### src/rtl/rot_shift_pipe_if.sv
// Valid/ready bus for the rotate/shift pipe.
// The master drives the operand and consumes the result; the slave is the pipe.
interface rot_shift_pipe_if #(
    parameter int WIDTH = 8
) ();
    localparam int SW = $clog2(WIDTH);

    logic [WIDTH-1:0] din;
    logic [SW-1:0]    s;
    logic [1:0]       mode;
    logic             din_valid;
    logic             din_ready;
    logic [WIDTH-1:0] dout;
    logic             dout_valid;
    logic             dout_ready;

    modport master (
        output din, s, mode, din_valid, dout_ready,
        input  din_ready, dout, dout_valid
    );

    modport slave (
        input  din, s, mode, din_valid, dout_ready,
        output din_ready, dout, dout_valid
    );
endinterface

### src/rtl/rot_shift_pipe.sv
// Two-stage pipelined rotate/shift unit (ROR, ROL, LSR, ASR) with a log2 barrel
// between the capture and result registers; stalls cleanly under backpressure.
module rot_shift_pipe #(
    parameter int WIDTH = 8
) (
    input  logic             clk,
    input  logic             rst_n,
    rot_shift_pipe_if.slave  bus
);
    localparam int SW = $clog2(WIDTH);

    typedef enum logic [1:0] {
        MODE_ROR = 2'b00,
        MODE_ROL = 2'b01,
        MODE_LSR = 2'b10,
        MODE_ASR = 2'b11
    } mode_e;

    logic             v1;
    logic             v2;
    logic [WIDTH-1:0] d1;
    logic [SW-1:0]    s1;
    mode_e            m1;
    logic [WIDTH-1:0] q;
    logic             adv1;
    logic             adv2;
    logic [WIDTH-1:0] res;

    assign adv2 = !v2 || bus.dout_ready;
    assign adv1 = !v1 || adv2;

    assign bus.din_ready  = adv1;
    assign bus.dout_valid = v2;
    assign bus.dout       = q;

    always_ff @(posedge clk or negedge rst_n) begin
        if (!rst_n) begin
            v1 <= 1'b0;
            d1 <= '0;
            s1 <= '0;
            m1 <= MODE_ROR;
        end else if (adv1) begin
            v1 <= bus.din_valid;
            d1 <= bus.din;
            s1 <= bus.s;
            m1 <= mode_e'(bus.mode);
        end
    end

    // Layer j moves by 2**j when s1[j] is set; the ASR fill is the sign bit,
    // which every earlier layer has preserved in the MSB.
    for (genvar j = 0; j < SW; j++) begin : g_layer
        localparam int SH = 1 << j;
        logic [WIDTH-1:0] x;
        logic [WIDTH-1:0] y;
        logic [WIDTH-1:0] o;

        if (j == 0) begin : g_first
            assign x = d1;
        end else begin : g_next
            assign x = g_layer[j-1].o;
        end

        always_comb begin
            y = x;
            unique case (m1)
                MODE_ROR: y = {x[SH-1:0], x[WIDTH-1:SH]};
                MODE_ROL: y = {x[WIDTH-SH-1:0], x[WIDTH-1:WIDTH-SH]};
                MODE_LSR: y = {{SH{1'b0}}, x[WIDTH-1:SH]};
                MODE_ASR: y = {{SH{x[WIDTH-1]}}, x[WIDTH-1:SH]};
            endcase
        end

        assign o = s1[j] ? y : x;
    end

    assign res = g_layer[SW-1].o;

    // The result register only loads real operands so that dout keeps its
    // last value across bubbles.
    always_ff @(posedge clk or negedge rst_n) begin
        if (!rst_n) begin
            v2 <= 1'b0;
            q  <= '0;
        end else if (adv2) begin
            v2 <= v1;
            if (v1) begin
                q <= res;
            end
        end
    end
endmodule

### src/flat_wrapper.sv
// flat-port wrapper written by rule: the top's interface ports become plain ports
module rot_shift_pipe_flat 
#(
    parameter int WIDTH = 8
)
  (clk, rst_n, bus_din, bus_s, bus_mode, bus_din_valid, bus_dout_ready, bus_din_ready, bus_dout, bus_dout_valid);
  rot_shift_pipe_if #(.WIDTH(WIDTH)) bus_i ();
  input  logic clk;
  input  logic rst_n;
  input wire logic [$bits(bus_i.din)-1:0] bus_din;
  input wire logic [$bits(bus_i.s)-1:0] bus_s;
  input wire logic [$bits(bus_i.mode)-1:0] bus_mode;
  input wire logic [$bits(bus_i.din_valid)-1:0] bus_din_valid;
  input wire logic [$bits(bus_i.dout_ready)-1:0] bus_dout_ready;
  output wire logic [$bits(bus_i.din_ready)-1:0] bus_din_ready;
  output wire logic [$bits(bus_i.dout)-1:0] bus_dout;
  output wire logic [$bits(bus_i.dout_valid)-1:0] bus_dout_valid;
  assign bus_i.din = bus_din;
  assign bus_i.s = bus_s;
  assign bus_i.mode = bus_mode;
  assign bus_i.din_valid = bus_din_valid;
  assign bus_i.dout_ready = bus_dout_ready;
  assign bus_din_ready = bus_i.din_ready;
  assign bus_dout = bus_i.dout;
  assign bus_dout_valid = bus_i.dout_valid;
  rot_shift_pipe #(.WIDTH(WIDTH)) u_core (.clk(clk), .rst_n(rst_n), .bus(bus_i));
endmodule
### config.mk
export PLATFORM = ihp-sg13g2
export DESIGN_NAME = rot_shift_pipe_flat
export DESIGN_NICKNAME = d
export VERILOG_FILES = /design/src/rtl/rot_shift_pipe_if.sv /design/src/rtl/rot_shift_pipe.sv /design/src/flat_wrapper.sv
export SDC_FILE = /design/constraint.sdc
export NUM_CORES = 1
export LEC_CHECK = 0
export ABC_AREA = 1
export ABC_CLOCK_PERIOD_IN_PS = 1050
export BUFFER_PORTS_ARGS = -buffer_cell sg13g2_buf_4
export CORE_AREA = 20 20 134 103
export CTS_CLUSTER_DIAMETER = 60
export DETAILED_ROUTE_END_ITERATION = 7
export DIE_AREA = 0 0 154 123
export PLACE_DENSITY_LB_ADDON = 0.12
export SLEW_MARGIN = 20
export SYNTH_ARGS = -nofsm -noshare
export SYNTH_HDL_FRONTEND = slang
export SYNTH_SLANG_ARGS = --single-unit
### constraint.sdc
create_clock -name clk -period 1.05 [get_ports clk]
set_input_delay 0.0525 -clock clk [delete_from_list [all_inputs] [get_ports clk]]
set_output_delay 0.0525 -clock clk [all_outputs]
set_load 0.01 [all_outputs]
### ihp-sg13g2_excerpts/config.mk
# Some lines of ihp-sg13g2/config.mk
# A value set with ?= is a default, which the design's own settings replace.
export DONT_USE_CELLS += \
sg13g2_lgcp_1 \
sg13g2_sighold \
sg13g2_slgcp_1 \
sg13g2_dfrbp_2
export CORE_MARGIN ?= 17.5
export PLACE_DENSITY ?= 0.65
export MIN_ROUTING_LAYER    ?= Metal2
export MAX_ROUTING_LAYER    ?= Metal5
### ihp-sg13g2_excerpts/tech.lef
# Some lines of ihp-sg13g2/lef/sg13g2_tech.lef
LAYER Metal1
  TYPE ROUTING ;
  DIRECTION HORIZONTAL ;
  PITCH 0.42 ;
  WIDTH 0.16 ;
END Metal1
LAYER Metal2
  TYPE ROUTING ;
  DIRECTION VERTICAL ;
  PITCH 0.48 ;
  WIDTH 0.20 ;
END Metal2
LAYER Metal3
  TYPE ROUTING ;
  DIRECTION HORIZONTAL ;
  PITCH 0.42 ;
  WIDTH 0.20 ;
END Metal3
LAYER Metal4
  TYPE ROUTING ;
  DIRECTION VERTICAL ;
  PITCH 0.48 ;
  WIDTH 0.20 ;
END Metal4
LAYER Metal5
  TYPE ROUTING ;
  DIRECTION HORIZONTAL ;
  PITCH 0.42 ;
  WIDTH 0.20 ;
END Metal5
# Some lines of ihp-sg13g2/lef/sg13g2_stdcell.lef
SITE CoreSite
  CLASS CORE ;
  SIZE 0.48 BY 3.78 ;
END CoreSite
### ihp-sg13g2_excerpts/setRC.tcl
# Some lines of ihp-sg13g2/setRC.tcl
# Resistance in kohm and capacitance in pF, per um of wire. Final timing uses extracted values instead.
set_layer_rc -layer Metal2 -resistance 2.53519E-03 -capacitance 1.69121E-04
set_layer_rc -layer Metal3 -resistance 1.54329E-03 -capacitance 1.82832E-04
set_layer_rc -layer Metal4 -resistance 6.31424E-04 -capacitance 1.66454E-04
set_layer_rc -layer Metal5 -resistance 6.84051E-04 -capacitance 8.57431E-05
set_wire_rc -signal -resistance 2.07259E-03 -capacitance 1.73072E-04
set_wire_rc -clock -resistance 2.48603E-03 -capacitance 1.44812E-04
### ihp-sg13g2_excerpts/cells.lib
/* Excerpt of the cell library that the flow read, with its values unchanged. Cells: for some kinds
   of gate, the type with the most total area after synthesis of run 1. It also covers part of the
   worst setup path after synthesis of run 1. Delay tables are given for some arcs of that path, cut
   to the rows and columns near its slews and loads. Where several tables fit an arc's edges, the
   slowest sets its delay; tables that set no delay on this path are left out. The other tables are
   samples, cut to their first index points. Other cells, attributes and tables are omitted. */
/* ihp-sg13g2/lib/sg13g2_stdcell_typ_1p20V_25C.lib */
library (sg13g2_stdcell_typ_1p20V_25C) {
  delay_model : table_lookup;
  capacitive_load_unit (1,pf);
  leakage_power_unit : "1pW";
  time_unit : "1ns";
  voltage_unit : "1V";
  input_threshold_pct_fall : 50;
  input_threshold_pct_rise : 50;
  nom_temperature : 25;
  nom_voltage : 1.2;
  output_threshold_pct_fall : 50;
  output_threshold_pct_rise : 50;
  slew_lower_threshold_pct_fall : 20;
  slew_lower_threshold_pct_rise : 20;
  slew_upper_threshold_pct_fall : 80;
  slew_upper_threshold_pct_rise : 80;
  operating_conditions (sg13g2_stdcell_typ_1p20V_25C) {
    process : 1;
    temperature : 25;
    voltage : 1.2;
  }
  lu_table_template (TIMING_DELAY_7x7ds1) {
    variable_1 : input_net_transition;
    variable_2 : total_output_net_capacitance;
  }
  power_lut_template (passive_POWER_7x1ds1) {
    variable_1 : input_transition_time;
  }
  cell (sg13g2_a21o_1) {
    area : 12.7008;
    pin (X) {
      direction : "output";
      function : "((A1*A2)+B1)";
      max_capacitance : 0.3;
      timing () {
        related_pin : "A1";
        timing_sense : positive_unate;
        timing_type : combinational;
        when : "!B1";
        cell_fall (TIMING_DELAY_7x7ds1) {
          index_1 ("0.0186, 0.0966");
          index_2 ("0.001, 0.0234, 0.039");
          values ( \
            "0.0920313, 0.15567, 0.191379", \
            "0.121914, 0.18623, 0.222115" \
          );
        }
      }
    }
    pin (A1) {
      direction : "input";
      capacitance : 0.00271758;
      rise_capacitance : 0.00270998;
      fall_capacitance : 0.00272519;
    }
    pin (A2) {
      direction : "input";
      capacitance : 0.00280734;
      rise_capacitance : 0.00285139;
      fall_capacitance : 0.00276328;
    }
    pin (B1) {
      direction : "input";
      capacitance : 0.00263163;
      rise_capacitance : 0.00269596;
      fall_capacitance : 0.00256731;
    }
  }
  cell (sg13g2_a21oi_1) {
    area : 9.072;
    cell_leakage_power : 114.477;
    pin (Y) {
      direction : "output";
      function : "!((A1*A2)+B1)";
      max_capacitance : 0.3;
    }
    pin (A1) {
      direction : "input";
      capacitance : 0.00301392;
      rise_capacitance : 0.00298592;
      fall_capacitance : 0.00304192;
    }
    pin (A2) {
      direction : "input";
      capacitance : 0.00304949;
      rise_capacitance : 0.00309582;
      fall_capacitance : 0.00300316;
    }
    pin (B1) {
      direction : "input";
      capacitance : 0.00287829;
      rise_capacitance : 0.0029488;
      fall_capacitance : 0.00280779;
    }
  }
  cell (sg13g2_buf_8) {
    area : 23.5872;
    pin (X) {
      direction : "output";
      function : "A";
      max_capacitance : 2.4;
      timing () {
        related_pin : "A";
        timing_sense : positive_unate;
        timing_type : combinational;
        cell_fall (TIMING_DELAY_7x7ds1) {
          index_1 ("0.0186, 0.0966");
          index_2 ("0.001, 0.1872");
          values ( \
            "0.0630408, 0.128584", \
            "0.100198, 0.166951" \
          );
        }
      }
    }
    pin (A) {
      direction : "input";
      capacitance : 0.00856578;
      rise_capacitance : 0.00870885;
      fall_capacitance : 0.00842272;
    }
  }
  cell (sg13g2_dfrbpq_1) {
    area : 48.9888;
    cell_leakage_power : 510.516;
    pin (Q) {
      direction : "output";
      function : "IQ";
      max_capacitance : 0.3;
      timing () {
        related_pin : "CLK";
        timing_sense : non_unate;
        timing_type : rising_edge;
        cell_fall (TIMING_DELAY_7x7ds1) {
          index_1 ("0.0186, 0.0966, 0.174");
          index_2 ("0.0234, 0.039");
          values ( \
            "0.209118, 0.243731", \
            "0.246853, 0.281603", \
            "0.272107, 0.306819" \
          );
        }
      }
    }
    pin (CLK) {
      direction : "input";
      capacitance : 0.00276968;
      rise_capacitance : 0.00296935;
      fall_capacitance : 0.00253673;
      internal_power () {
        rise_power (passive_POWER_7x1ds1) {
          index_1 ("0.0186, 0.0966");
          values ( \
            "0.0110468, 0.0106605" \
          );
        }
      }
    }
    pin (D) {
      direction : "input";
      capacitance : 0.00141962;
      rise_capacitance : 0.00140953;
      fall_capacitance : 0.00142972;
    }
    pin (RESET_B) {
      direction : "input";
      capacitance : 0.00508666;
      rise_capacitance : 0.00509659;
      fall_capacitance : 0.00507838;
    }
    ff (IQ,IQN) {
      clear : "RESET_B'";
      clocked_on : "CLK";
      next_state : "D";
    }
  }
  cell (sg13g2_inv_8) {
    area : 18.144;
    pin (Y) {
      direction : "output";
      function : "!(A)";
      max_capacitance : 2.4;
      timing () {
        related_pin : "A";
        timing_sense : negative_unate;
        timing_type : combinational;
        cell_rise (TIMING_DELAY_7x7ds1) {
          index_1 ("0.0966, 0.174, 0.3294");
          index_2 ("0.001, 0.1872");
          values ( \
            "0.0300496, 0.127015", \
            "0.0366033, 0.160663", \
            "0.0441293, 0.212411" \
          );
        }
      }
    }
    pin (A) {
      direction : "input";
      capacitance : 0.0224507;
      rise_capacitance : 0.0228521;
      fall_capacitance : 0.0220493;
    }
  }
  cell (sg13g2_nand2_1) {
    area : 7.2576;
    cell_leakage_power : 81.2456;
    pin (Y) {
      direction : "output";
      function : "!(A*B)";
      max_capacitance : 0.3;
      timing () {
        related_pin : "B";
        timing_sense : negative_unate;
        timing_type : combinational;
        cell_rise (TIMING_DELAY_7x7ds1) {
          index_1 ("0.0186, 0.0966");
          index_2 ("0.001, 0.0234, 0.039");
          values ( \
            "0.0264791, 0.090237, 0.133536", \
            "0.0522366, 0.133473, 0.178013" \
          );
        }
      }
    }
    pin (A) {
      direction : "input";
      capacitance : 0.00288593;
      rise_capacitance : 0.00292764;
      fall_capacitance : 0.00284422;
    }
    pin (B) {
      direction : "input";
      capacitance : 0.00297812;
      rise_capacitance : 0.00309603;
      fall_capacitance : 0.0028602;
    }
  }
  cell (sg13g2_nand3_1) {
    area : 9.072;
    pin (Y) {
      direction : "output";
      function : "!(A*B*C)";
      max_capacitance : 0.3;
      timing () {
        related_pin : "A";
        timing_sense : negative_unate;
        timing_type : combinational;
        cell_rise (TIMING_DELAY_7x7ds1) {
          index_1 ("0.0186, 0.0966, 0.174");
          index_2 ("0.001, 0.0234, 0.039");
          values ( \
            "0.0256186, 0.0893872, 0.132626", \
            "0.0492942, 0.132368, 0.176997", \
            "0.0610425, 0.166523, 0.216295" \
          );
        }
      }
    }
    pin (A) {
      direction : "input";
      capacitance : 0.00287977;
      rise_capacitance : 0.00291574;
      fall_capacitance : 0.0028438;
    }
    pin (B) {
      direction : "input";
      capacitance : 0.00300949;
      rise_capacitance : 0.00311491;
      fall_capacitance : 0.00290407;
    }
    pin (C) {
      direction : "input";
      capacitance : 0.00297917;
      rise_capacitance : 0.00310025;
      fall_capacitance : 0.00285809;
    }
  }
  cell (sg13g2_o21ai_1) {
    area : 9.072;
    cell_leakage_power : 126.64;
    pin (Y) {
      direction : "output";
      function : "!((A1+A2)*B1)";
      max_capacitance : 0.3;
    }
    pin (A1) {
      direction : "input";
      capacitance : 0.00337155;
      rise_capacitance : 0.00346418;
      fall_capacitance : 0.00327892;
    }
    pin (A2) {
      direction : "input";
      capacitance : 0.0033406;
      rise_capacitance : 0.00352754;
      fall_capacitance : 0.00315366;
    }
    pin (B1) {
      direction : "input";
      capacitance : 0.00320963;
      rise_capacitance : 0.00329962;
      fall_capacitance : 0.00311964;
    }
  }
}
=== Cells and area after synthesis of run 1, for the excerpt's cell types ===
{| class="wikitable"
|+ Instances and area
! cell type !! number !! area of all instances (sq um)
|-
| dfrbpq_1 || 23 || 1126.7
|-
| nand2_1 || 63 || 457.2
|-
| nand3_1 || 42 || 381.0
|-
| o21ai_1 || 14 || 127.0
|-
| a21oi_1 || 9 || 81.6
|-
| a21o_1 || 6 || 76.2
|-
| buf_8 || 3 || 70.8
|-
| inv_8 || 1 || 18.1
|-
| other types (12) || 40 || 324.8
|-
| total || 201 || 2663.5
|}

=== Cell delays on the worst setup path before layout of run 1 ===
Ideal clock, no wire load.

* Path kind: register -> register
* Clock arrival at the launching flip-flop: 0.0000 ns

{| class="wikitable"
|+ Arcs
! cell type !! arc !! edge in and out !! input slew (ns) !! fanout !! output load (pF) !! cell delay (ns)
|-
| dfrbpq_1 || CLK to Q || rise to fall || 0.0000 || 5 || 0.0369 || 0.2300
|-
| inv_8 || A to Y || fall to rise || 0.1188 || 10 || 0.0333 || 0.0501
|-
| nand2_2 || A to Y || rise to fall || 0.0409 || 3 || 0.0141 || 0.0642
|-
| buf_8 || A to X || fall to fall || 0.0570 || 10 || 0.0420 || 0.0959
|-
| nand2_2 || A to Y || fall to rise || 0.0323 || 1 || 0.0029 || 0.0266
|-
| nand3_1 || A to Y || rise to fall || 0.0243 || 3 || 0.0084 || 0.0912
|-
| nand3_1 || A to Y || fall to rise || 0.0949 || 1 || 0.0031 || 0.0565
|-
| nand3_1 || C to Y || rise to fall || 0.0424 || 2 || 0.0056 || 0.0929
|-
| a21o_1 || A1 to X || fall to fall || 0.0752 || 1 || 0.0029 || 0.1190
|-
| nand2_1 || B to Y || fall to rise || 0.0277 || 1 || 0.0057 || 0.0432
|-
| nand2_2 || A to Y || rise to fall || 0.0380 || 1 || 0.0014 || 0.0340
|}

* Data arrival time: 0.9038 ns
* Required time: 0.9318 ns
* Setup slack: 0.0280 ns

==> flow_metrics.py, run 1 <==
metrics = {
    "sta": {
        "hold_ws_ns": 0.0167,
        "fin_ws_ns": -0.0838,
        "finalSetupViolCount": 8,
        "post-route-period-util_pct": 108,
        "drv_fanout": 0,
        "skew_ns": 0.00379,
        "worstMarginPinSlew_ns": 0.250,
        "period_needed_ns": 1.13,
        "rsz0062_at_grt": "yes",
        "slew_headroom_pct": 90.0,
        "hold_viol_final": 0,
        "slew_viol_final": 0,
        "fmax_ghz": 0.882,
    },
    "cts": {
        "cts_tree": "built",
        "clkTransAtPathRegs_ns": 0.05,
        "clock-root-buffer": "buf_4",
        "clock_latency_ns": 0.19,
        "htree_levels": 2,
        "clockBufferDepth": 2,
        "cts_sinks": 23,
        "numCtsBuffers": 5,
        "cts-hold-fix-buffers": 0,
    },
    "setup_path": {
        "setup.worst_path.start_class": "flop",
        "cp_max_fo": 5,
        "critPathKind": "flop to flop",
        "crit_path_end_kind": "flop",
        "cp_data_required_time_ns": 1.13,
        "crit_arrival_ns": 1.21,
    },
    "placement": {
        "hpwl_microns": 4600,
        "port_buffers": 26,
        "post-place-ws_ns": -0.0805,
        "place_congestion": 0.491,
    },
    "flow_run": {
        "maxCapViolations": 0,
    },
    "floorplanning": {
        "fp.dieW_microns": 154,
        "io_pins": 27,
        "core_area_sq_um": 9030,
        "die_y_microns": 123,
        "taps": 0,
        "initial_core_util_pct": 29.5,
        "design.die.area_sq_um": 18900,
        "rows": 21,
    },
    "layout": {
        "drive_gt1_share_pct": 24.5,
        "most-common-layout-cells": "58 x nand2_1, 42 x nand3_1, 31 x buf_4",
        "syn_to_final_growth_pct": 27.1,
        "antenna_cells": 0,
        "utilization_pct": 37.5,
        "layout_commonest_cell": "nand2_1",
        "fillCellCount": 605,
        "finalNetCount": 279,
    },
    "grt": {
        "antenna_found_initial": 0,
        "grt_max_degree": 9,
        "grt-ovfl-total": 0,
        "grt_pass1_vias": 1558,
        "grt_usage_pct": 4.24,
        "grt_pass1_wl_microns": 9290,
    },
    "route": {
        "num_vias": 1429,
        "via_per_inst": 5.48,
        "detail_route.iter0.violations": 60,
        "wl_per_cell_microns": 21.2,
        "wl_metal3_microns": 2820,
        "drt_first_pass_iters": 4,
        "dr_wl_metal4_microns": 23,
        "route.detailed.drc": 0,
        "routed_wl_microns": 5540,
        "drtAntennaViolNets": 0,
        "metal2_length_microns": 2690,
    },
    "synthesis": {
        "synth-seq-area-share_pct": 42.3,
        "syn-num-nets": 218,
        "syn_inst": 201,
        "yosysWarnings": 1,
        "avgSynthCellArea_sq_um": 13.3,
        "synth-seq-cells": 23,
        "syn_area_sq_um": 2660,
        "yosysUniqueCellTypes": 20,
    },
    "power_and_ir_drop": {
        "power.density_nw_per_um2": 718,
        "leakage_nw": 368,
        "ir_worst_vdd_v": 0.00522,
    },
    "hold_path": {
        "hold_path.class": "primary input to flop",
    },
    "run_status": {
        "failed_checks": "negative setup slack",
        "status": "complete, but fails checks",
    },
}
cells by family after synthesis:
group / Yosys count / synth area share [%]
and+or+nand+nor: 125 / 38.8
buffers and inverters: 24 / 8.17
DFF: 23 / 42.3
AOI/OAI and AO/OA: 29 / 10.7
repair_timing:
| item | CTS | global route |
|---|---|---|
| setup buffers | 2 | 3 |
| resized for setup | 3 | 9 |
| gates cloned | 0 | 0 |
| pin swaps | 11 | 14 |
| setup endpoints to repair | 8 | 8 |
worst max-delay path, stage by stage, from the launching register on:
cell and delay (ns):
dfrbpq_2 0.23, inv_8 0.03, nand2_2 0.09, buf_1 0.10, nand2_2 0.03, nand3_1 0.13, buf_1 0.11, a21o_1 0.12
nand3_1 0.04, nand2_1 0.05, nand2_1 0.05, nand2_1 0.04
report_power, final:
group          internal (W)  switching [W]
combinational      0.000322       0.000336
sequential          0.00134      0.0000657
clock              0.000179       0.000190
total               0.00184       0.000592
routing by layer:
metal / part of all wire (%) / GRT usage (%)
Metal5: 0 / 0
Metal4: 0.42 / 0
Metal3: 51 / 7.95
Metal2: 49 / 9.08
flip-flops by register name, indices dropped and copies added, names as in the netlist:
name                   flops
u_core.v1                  1
u_core.bus.dout_valid      1
u_core.bus.dout            8
u_core.s1                  3
u_core.m1                  2
u_core.d1                  8
metrics by stage:
stage / power (W) / setup TNS (ns) / area [sq um] / cells
floorplan: 0.00177 / 0 / 2660 / 201
global placement: 0.00206 / -0.614 / 3230 / 250
detailed placement: 0.00205 / -0.564 / 3230 / 250
CTS: 0.00244 / -0.358 / 3330 / 258
global route: 0.00257 / -1.25 / 3390 / 261
finish: 0.00243 / -0.463 / 3390 / 261
layout make-up:
| type | instances | area [sq um] | share of cell area (%) |
|---|---|---|---|
| clock buffers | 5 | 72.6 | 2.14 |
| clock inverters | 1 | 5.44 | 0.161 |
| flip-flops and latches | 23 | 1130 | 33.4 |
| inverters | 16 | 107 | 3.16 |
| multi-input cells | 154 | 1360 | 40.1 |
| repair buffers | 62 | 713 | 21.1 |
final timing paths:
check / startpoint / endpoint / slack (ns) / depth (start not counted)
max: u_core.m1[1]$_DFFE_PN0P_ / u_core.bus.dout[7]$_DFFE_PN0P_ / -0.08 / 11
min: bus_din_valid / u_core.v1$_DFFE_PN0P_ / 0.02 / 2
max reg2reg: u_core.m1[1]$_DFFE_PN0P_ / u_core.bus.dout[7]$_DFFE_PN0P_ / -0.08 / 11
min reg2reg: u_core.bus.dout[0]$_DFFE_PN0P_ / u_core.bus.dout[0]$_DFFE_PN0P_ / 0.30 / 2
max in group asynchronous: rst_n / u_core.d1[3]$_DFFE_PN0P_ / 0.70 / 2
min in group asynchronous: rst_n / u_core.m1[1]$_DFFE_PN0P_ / 0.26 / 2
synthesized netlist by cell type:
cell | count | area [sq um]
nand2_1 | 63 | 457
nand3_1 | 42 | 381
dfrbpq_1 | 23 | 1130
o21ai_1 | 14 | 127
inv_1 | 13 | 70.8
a21oi_1 | 9 | 81.6
nand2_2 | 7 | 76.2
a21o_1 | 6 | 76.2
nor2_1 | 6 | 43.5
buf_1 | 3 | 21.8
buf_8 | 3 | 70.8
buf_2 | 2 | 18.1
nand2b_1 | 2 | 18.1
nand2b_2 | 2 | 29.0
inv_2 | 1 | 7.26
inv_4 | 1 | 10.9
inv_8 | 1 | 18.1
nor2_2 | 1 | 10.9
nor2b_1 | 1 | 9.07
nor3_1 | 1 | 9.07
Note: power is estimated with default switching activity, not from simulation.
==> run 2: changes to the inputs <==
--- a/config.mk
+++ b/config.mk
@@ -17,3 +17,4 @@
 export SYNTH_ARGS = -nofsm -noshare
 export SYNTH_HDL_FRONTEND = slang
 export SYNTH_SLANG_ARGS = --single-unit
+export TNS_END_PERCENT = 1
==> run 2 against run 1 <==
The run still ends with negative setup slack unresolved. Worst hold slack improved by 0.00066 ns. Clock-buffer cell count unchanged. Sequential power hardly changed. Sequential share of layout area increased by 0.27 points. Clock skew is 0.00072 ns lower. Total power is 0.48% lower. Core utilization is 0.30 points lower. Routed wire length shrank 0.14%. Non-clock buffer count did not move. Design area shrank 0.80%. Via count increased by 1.3%. Fmax decreased by 0.70%. Critical path type unchanged. Largest cell class unchanged.
==> flow_metrics.py, run 2 (same netlist as run 1, synthesis figures left out) <==
metrics = {
    "layout": {
        "stdcell_area_sq_um": 3360,
        "drive_gt1_share_pct": 22.2,
        "fillCellCount": 608,
        "fin_cells": 261,
        "utilization_pct": 37.2,
        "most-common-layout-cells": "61 x nand2_1, 42 x nand3_1, 31 x buf_4",
        "finalNetCount": 279,
        "antenna_cells": 0,
        "syn_to_final_growth_pct": 26.1,
        "layout_commonest_cell": "nand2_1",
    },
    "route": {
        "detail_route.iter0.violations": 62,
        "drtAntennaViolNets": 0,
        "route.detailed.drc": 0,
        "drt_first_pass_iters": 4,
        "num_vias": 1447,
        "wl_per_cell_microns": 21.2,
        "via_per_inst": 5.54,
        "routed_wl_microns": 5530,
    },
    "setup_path": {
        "max_stage_delay_ns": 0.23,
        "crit_family": "simple AND/OR/NAND/NOR gates",
        "cp_slowest_cell": "dfrbpq_2",
        "crit_arrival_ns": 1.22,
        "crit_chain": "inv_8 -> nand2_2 -> buf_1 -> nand2_2 -> nand3_1 -> buf_1 -> a21o_1 -> nand3_1 -> nand2_1 -> nand2_1 -> nand2_1",
        "crit_path_end_kind": "flop",
        "cp_data_required_time_ns": 1.13,
        "crit_top_cell": "nand2_1",
        "setup.worst_path.start_class": "flop",
        "r2r_slack_ns": -0.09,
        "cp_max_fo": 5,
        "critPathKind": "flop to flop",
        "critPathBufInv": 3,
    },
    "sta": {
        "drv_fanout": 0,
        "skew_ns": 0.00307,
        "period_needed_ns": 1.14,
        "worstMarginPinSlew_ns": 0.251,
        "slew_headroom_pct": 90.0,
        "finalSetupViolCount": 8,
        "rsz0062_at_grt": "yes",
        "hold_viol_final": 0,
        "post-route-period-util_pct": 109,
        "slew_viol_final": 0,
        "tns_ns": -0.511,
        "fmax_ghz": 0.876,
        "fin_ws_ns": -0.0918,
    },
    "run_status": {
        "failed_checks": "negative setup slack",
        "status": "complete, but fails checks",
    },
    "cts": {
        "cts_tree": "built",
        "cts_sinks": 23,
        "clockBufferDepth": 2,
        "htree_levels": 2,
        "numCtsBuffers": 5,
        "clock-root-buffer": "buf_4",
        "clkTransAtPathRegs_ns": 0.05,
        "clock_latency_ns": 0.19,
    },
    "floorplanning": {
        "fp.dieW_microns": 154,
        "die_y_microns": 123,
        "taps": 0,
        "rows": 21,
        "io_pins": 27,
        "design.die.area_sq_um": 18900,
        "core_area_sq_um": 9030,
        "initial_core_util_pct": 29.5,
    },
    "grt": {
        "antenna_found_initial": 0,
        "grt_max_degree": 9,
        "grt_pass1_vias": 1557,
        "grt-ovfl-total": 0,
        "grt_pass1_wl_microns": 9270,
        "grt_usage_pct": 4.23,
    },
    "placement": {
        "placed_area_sq_um": 3230,
        "place_congestion": 0.491,
        "port_buffers": 26,
        "hpwl_microns": 4600,
        "post-place-ws_ns": -0.0805,
        "dp_cells": 250,
    },
    "flow_run": {
        "maxCapViolations": 0,
    },
    "power_and_ir_drop": {
        "leakage_nw": 368,
        "power.density_nw_per_um2": 721,
        "ir_worst_vdd_v": 0.00515,
    },
    "hold_path": {
        "hold_path.class": "primary input to flop",
    },
}
[run 2: metrics by stage]
step	power, W	hold slack [ns]
floorplan	0.00177	0.134
detailed placement	0.00205	0.216
global placement	0.00206	0.214
CTS	0.00244	0.00869
global route	0.00256	0.00548
finish	0.00242	0.0174
[run 2: cell type report]
type	count	area, sq um	share of cell area, %
Sequential cell	23	1130	33.7
Clock inverter	1	5.44	0.162
Timing Repair Buffer	62	713	21.2
Clock buffer	5	72.6	2.16
Inverter	16	107	3.19
Multi-Input combinational cell	154	1330	39.6
[run 2: repair_timing]
item | in CTS | in global routing
endpoints found under the setup margin | 8 | 8
hold buffers | 0 | 0
resized for setup | 2 | 4
setup buffers | 2 | 3
pin swaps | 8 | 6
[run 2: where the power goes]
part | total, W | switching [W] | internal [W]
Clock | 0.000369 | 0.000190 | 0.000179
Combinational | 0.000646 | 0.000328 | 0.000318
Sequential | 0.00141 | 0.0000654 | 0.00134
Total | 0.00242 | 0.000584 | 0.00184
[run 2: final timing paths]
| path | depth (start not counted) | endpoint | from |
|---|---|---|---|
| min in group asynchronous | 2 | u_core.m1[1]$_DFFE_PN0P_ | rst_n |
| min | 2 | u_core.v1$_DFFE_PN0P_ | bus_din_valid |
| max in group asynchronous | 2 | u_core.d1[3]$_DFFE_PN0P_ | rst_n |
| max | 11 | u_core.bus.dout[7]$_DFFE_PN0P_ | u_core.m1[1]$_DFFE_PN0P_ |
| max reg2reg | 11 | u_core.bus.dout[7]$_DFFE_PN0P_ | u_core.m1[1]$_DFFE_PN0P_ |
| min reg2reg | 2 | u_core.bus.dout[0]$_DFFE_PN0P_ | u_core.bus.dout[0]$_DFFE_PN0P_ |
[run 2: per-layer routing]
layer | up-vias | global-route usage (%) | wire length, microns
Metal1 | 800 | - | -
Metal5 | - | 0 | 11
Metal4 | 2 | 0 | 24
Metal3 | 7 | 7.93 | 2820
Metal2 | 638 | 9.08 | 2680
[run 2: worst register-to-register path: stages (launching register included)]
cell,delay (ns)
dfrbpq_2,0.23
inv_8,0.03
nand2_2,0.09
buf_1,0.10
nand2_2,0.03
nand3_1,0.13
buf_1,0.11
a21o_1,0.12
nand3_1,0.05
nand2_1,0.05
nand2_1,0.05
nand2_1,0.04
==> run 3: changes to the inputs <==
--- a/config.mk
+++ b/config.mk
@@ -8,6 +8,8 @@
 export ABC_AREA = 1
 export ABC_CLOCK_PERIOD_IN_PS = 1050
 export BUFFER_PORTS_ARGS = -buffer_cell sg13g2_buf_4
+export CELL_PAD_IN_SITES_DETAIL_PLACEMENT = 0
+export CELL_PAD_IN_SITES_GLOBAL_PLACEMENT = 1
 export CORE_AREA = 20 20 134 103
 export CTS_CLUSTER_DIAMETER = 60
 export DETAILED_ROUTE_END_ITERATION = 7
==> run 3 against run 2 <==
Worst hold slack worse by 0.0042 ns. Sequential power about the same. Worst setup slack better by 0.054 ns. Die area unchanged. Global-route usage up 0.30 points. Clock-buffer cell count unchanged. Design area down 0.16%. Largest power group unchanged. Via count up 0.14%. The flow still finishes with violations (negative setup slack).
==> flow_metrics.py, run 3 (same netlist as run 1, synthesis figures left out) <==
metrics = {
    "setup_path": {
        "setup.worst_path.start_class": "flop",
        "crit_arrival_ns": 1.17,
        "cp_max_fo": 7,
        "crit_path_end_kind": "flop",
        "cp_data_required_time_ns": 1.13,
        "critPathKind": "flop to flop",
        "r2r_slack_ns": -0.04,
    },
    "power_and_ir_drop": {
        "netSwitchingFraction_pct": 24.6,
        "power_frac_seq_pct": 57.8,
        "ir_worst_vdd_v": 0.0140,
        "clkPwrFrac_pct": 15.6,
        "internal_power_w": 0.00183,
        "power.density_nw_per_um2": 725,
        "fin_total_pwr_w": 0.00243,
        "power_switching_w": 0.000599,
        "leakage_nw": 370,
        "comb_power_share_pct": 26.6,
    },
    "run_status": {
        "status": "complete, but fails checks",
        "failed_checks": "negative setup slack",
    },
    "floorplanning": {
        "io_pins": 27,
        "initial_core_util_pct": 29.5,
        "design.die.area_sq_um": 18900,
        "die_y_microns": 123,
        "rows": 21,
        "core_area_sq_um": 9030,
        "fp.dieW_microns": 154,
        "taps": 0,
    },
    "cts": {
        "clockBufferDepth": 2,
        "clkTransAtPathRegs_ns": 0.05,
        "clock_latency_ns": 0.19,
        "numCtsBuffers": 5,
        "clock-root-buffer": "buf_4",
        "cts_tree": "built",
        "cts_sinks": 23,
        "htree_levels": 2,
    },
    "placement": {
        "place_congestion": 0.496,
        "hpwl_microns": 4860,
        "dp_cells": 249,
        "placed_area_sq_um": 3220,
        "port_buffers": 26,
    },
    "grt": {
        "antenna_found_initial": 0,
        "grt_usage_pct": 4.53,
        "grt-ovfl-total": 0,
        "grt_pass1_wl_microns": 9740,
        "grt_max_degree": 9,
        "grt_pass1_vias": 1527,
    },
    "layout": {
        "stdcell_area_sq_um": 3350,
        "finalNetCount": 277,
        "most-common-layout-cells": "59 x nand2_1, 42 x nand3_1, 34 x buf_4",
        "layout_commonest_cell": "nand2_1",
        "fin_cells": 259,
        "antenna_cells": 0,
        "syn_to_final_growth_pct": 25.9,
        "drive_gt1_share_pct": 23.2,
        "utilization_pct": 37.1,
    },
    "sta": {
        "worstMarginPinSlew_ns": 0.231,
        "period_needed_ns": 1.09,
        "finalSetupViolCount": 8,
        "rsz0062_at_grt": "yes",
        "drv_fanout": 0,
        "slew_headroom_pct": 90.8,
        "skew_ns": 0.00698,
        "post-route-period-util_pct": 104,
        "fin_ws_ns": -0.0380,
        "fmax_ghz": 0.919,
        "hold_viol_final": 0,
        "slew_viol_final": 0,
    },
    "route": {
        "metal2_length_microns": 3010,
        "drtAntennaViolNets": 0,
        "wl_per_cell_microns": 22.6,
        "routed_wl_microns": 5860,
        "dr_wl_metal4_microns": 76,
        "drt_first_pass_iters": 4,
        "wl_metal3_microns": 2770,
        "route.detailed.drc": 0,
        "via_per_inst": 5.59,
        "num_vias": 1449,
        "detail_route.iter0.violations": 79,
    },
    "hold_path": {
        "hold_path.class": "primary input to flop",
    },
    "flow_run": {
        "maxCapViolations": 0,
    },
}
[run 3: cell types whose count changed in the layout (fill, tap and decap cells not counted), sizes merged]
cell	change
buf	-2
[run 3: final cells by class]
type	count	area [sq um]
clock inverter	1	5.44
fill	606	5680
inverter	16	107
clock buffer	5	72.6
sequential	23	1130
timing repair buffer	60	700
multi-input combinational	154	1340
[run 3: through the flow]
stage,worst slack (ns),hold WS [ns],TNS [ns]
final,-0.0380,0.0132,-0.198
after global routing,-0.158,0.000792,-1.05
after CTS,-0.0446,0.00292,-0.231
after detailed placement,-0.106,0.220,-0.587
after global placement,-0.0750,0.214,-0.365
after floorplan,0.0280,0.134,0
[run 3: final timing paths]
check                                                from                             end  cells past startpoint
max                              u_core.m1[1]$_DFFE_PN0P_  u_core.bus.dout[6]$_DFFE_PN0P_                     11
min                                            bus_din[5]        u_core.d1[5]$_DFFE_PN0P_                      3
max reg2reg                      u_core.m1[1]$_DFFE_PN0P_  u_core.bus.dout[6]$_DFFE_PN0P_                     11
min reg2reg                u_core.bus.dout[0]$_DFFE_PN0P_  u_core.bus.dout[0]$_DFFE_PN0P_                      2
max in group asynchronous                           rst_n        u_core.d1[6]$_DFFE_PN0P_                      2
min in group asynchronous                           rst_n  u_core.bus.dout[2]$_DFFE_PN0P_                      1
[run 3: what timing repair did]
action,CTS,global route
pin swaps,3,4
resized for setup,4,5
hold buffers,0,0
setup endpoints to repair,8,8
setup buffers,1,3
[run 3: power by group through the flow]
stage          combinational, W  sequential (W)  clock (W)
2_1_floorplan          0.000353         0.00142          0
3_3_place_gp           0.000635         0.00142          0
3_5_place_dp           0.000640         0.00142          0
4_1_cts                0.000646         0.00141   0.000400
5_1_grt                0.000729         0.00142   0.000433
6_report               0.000647         0.00141   0.000379
[run 3: critical path, cell delays in order (launching register included)]
cell and delay, ns:
dfrbpq_2 0.23, inv_8 0.03, nand2_2 0.07, buf_8 0.10
nand2_2 0.03, nand3_1 0.12, nand3_1 0.08, nand3_1 0.11
nand3_1 0.06, nand2_1 0.05, nand2_1 0.05, nand2_1 0.05
[run 3: routing by layer]
metal / vias to the layer above / share of wire (%) / track usage (%)
Metal1: 792 / - / -
Metal3: 26 / 47 / 7.58
Metal4: 0 / 1.3 / 0
Metal5: - / 0 / 0
Metal2: 631 / 51 / 10.9
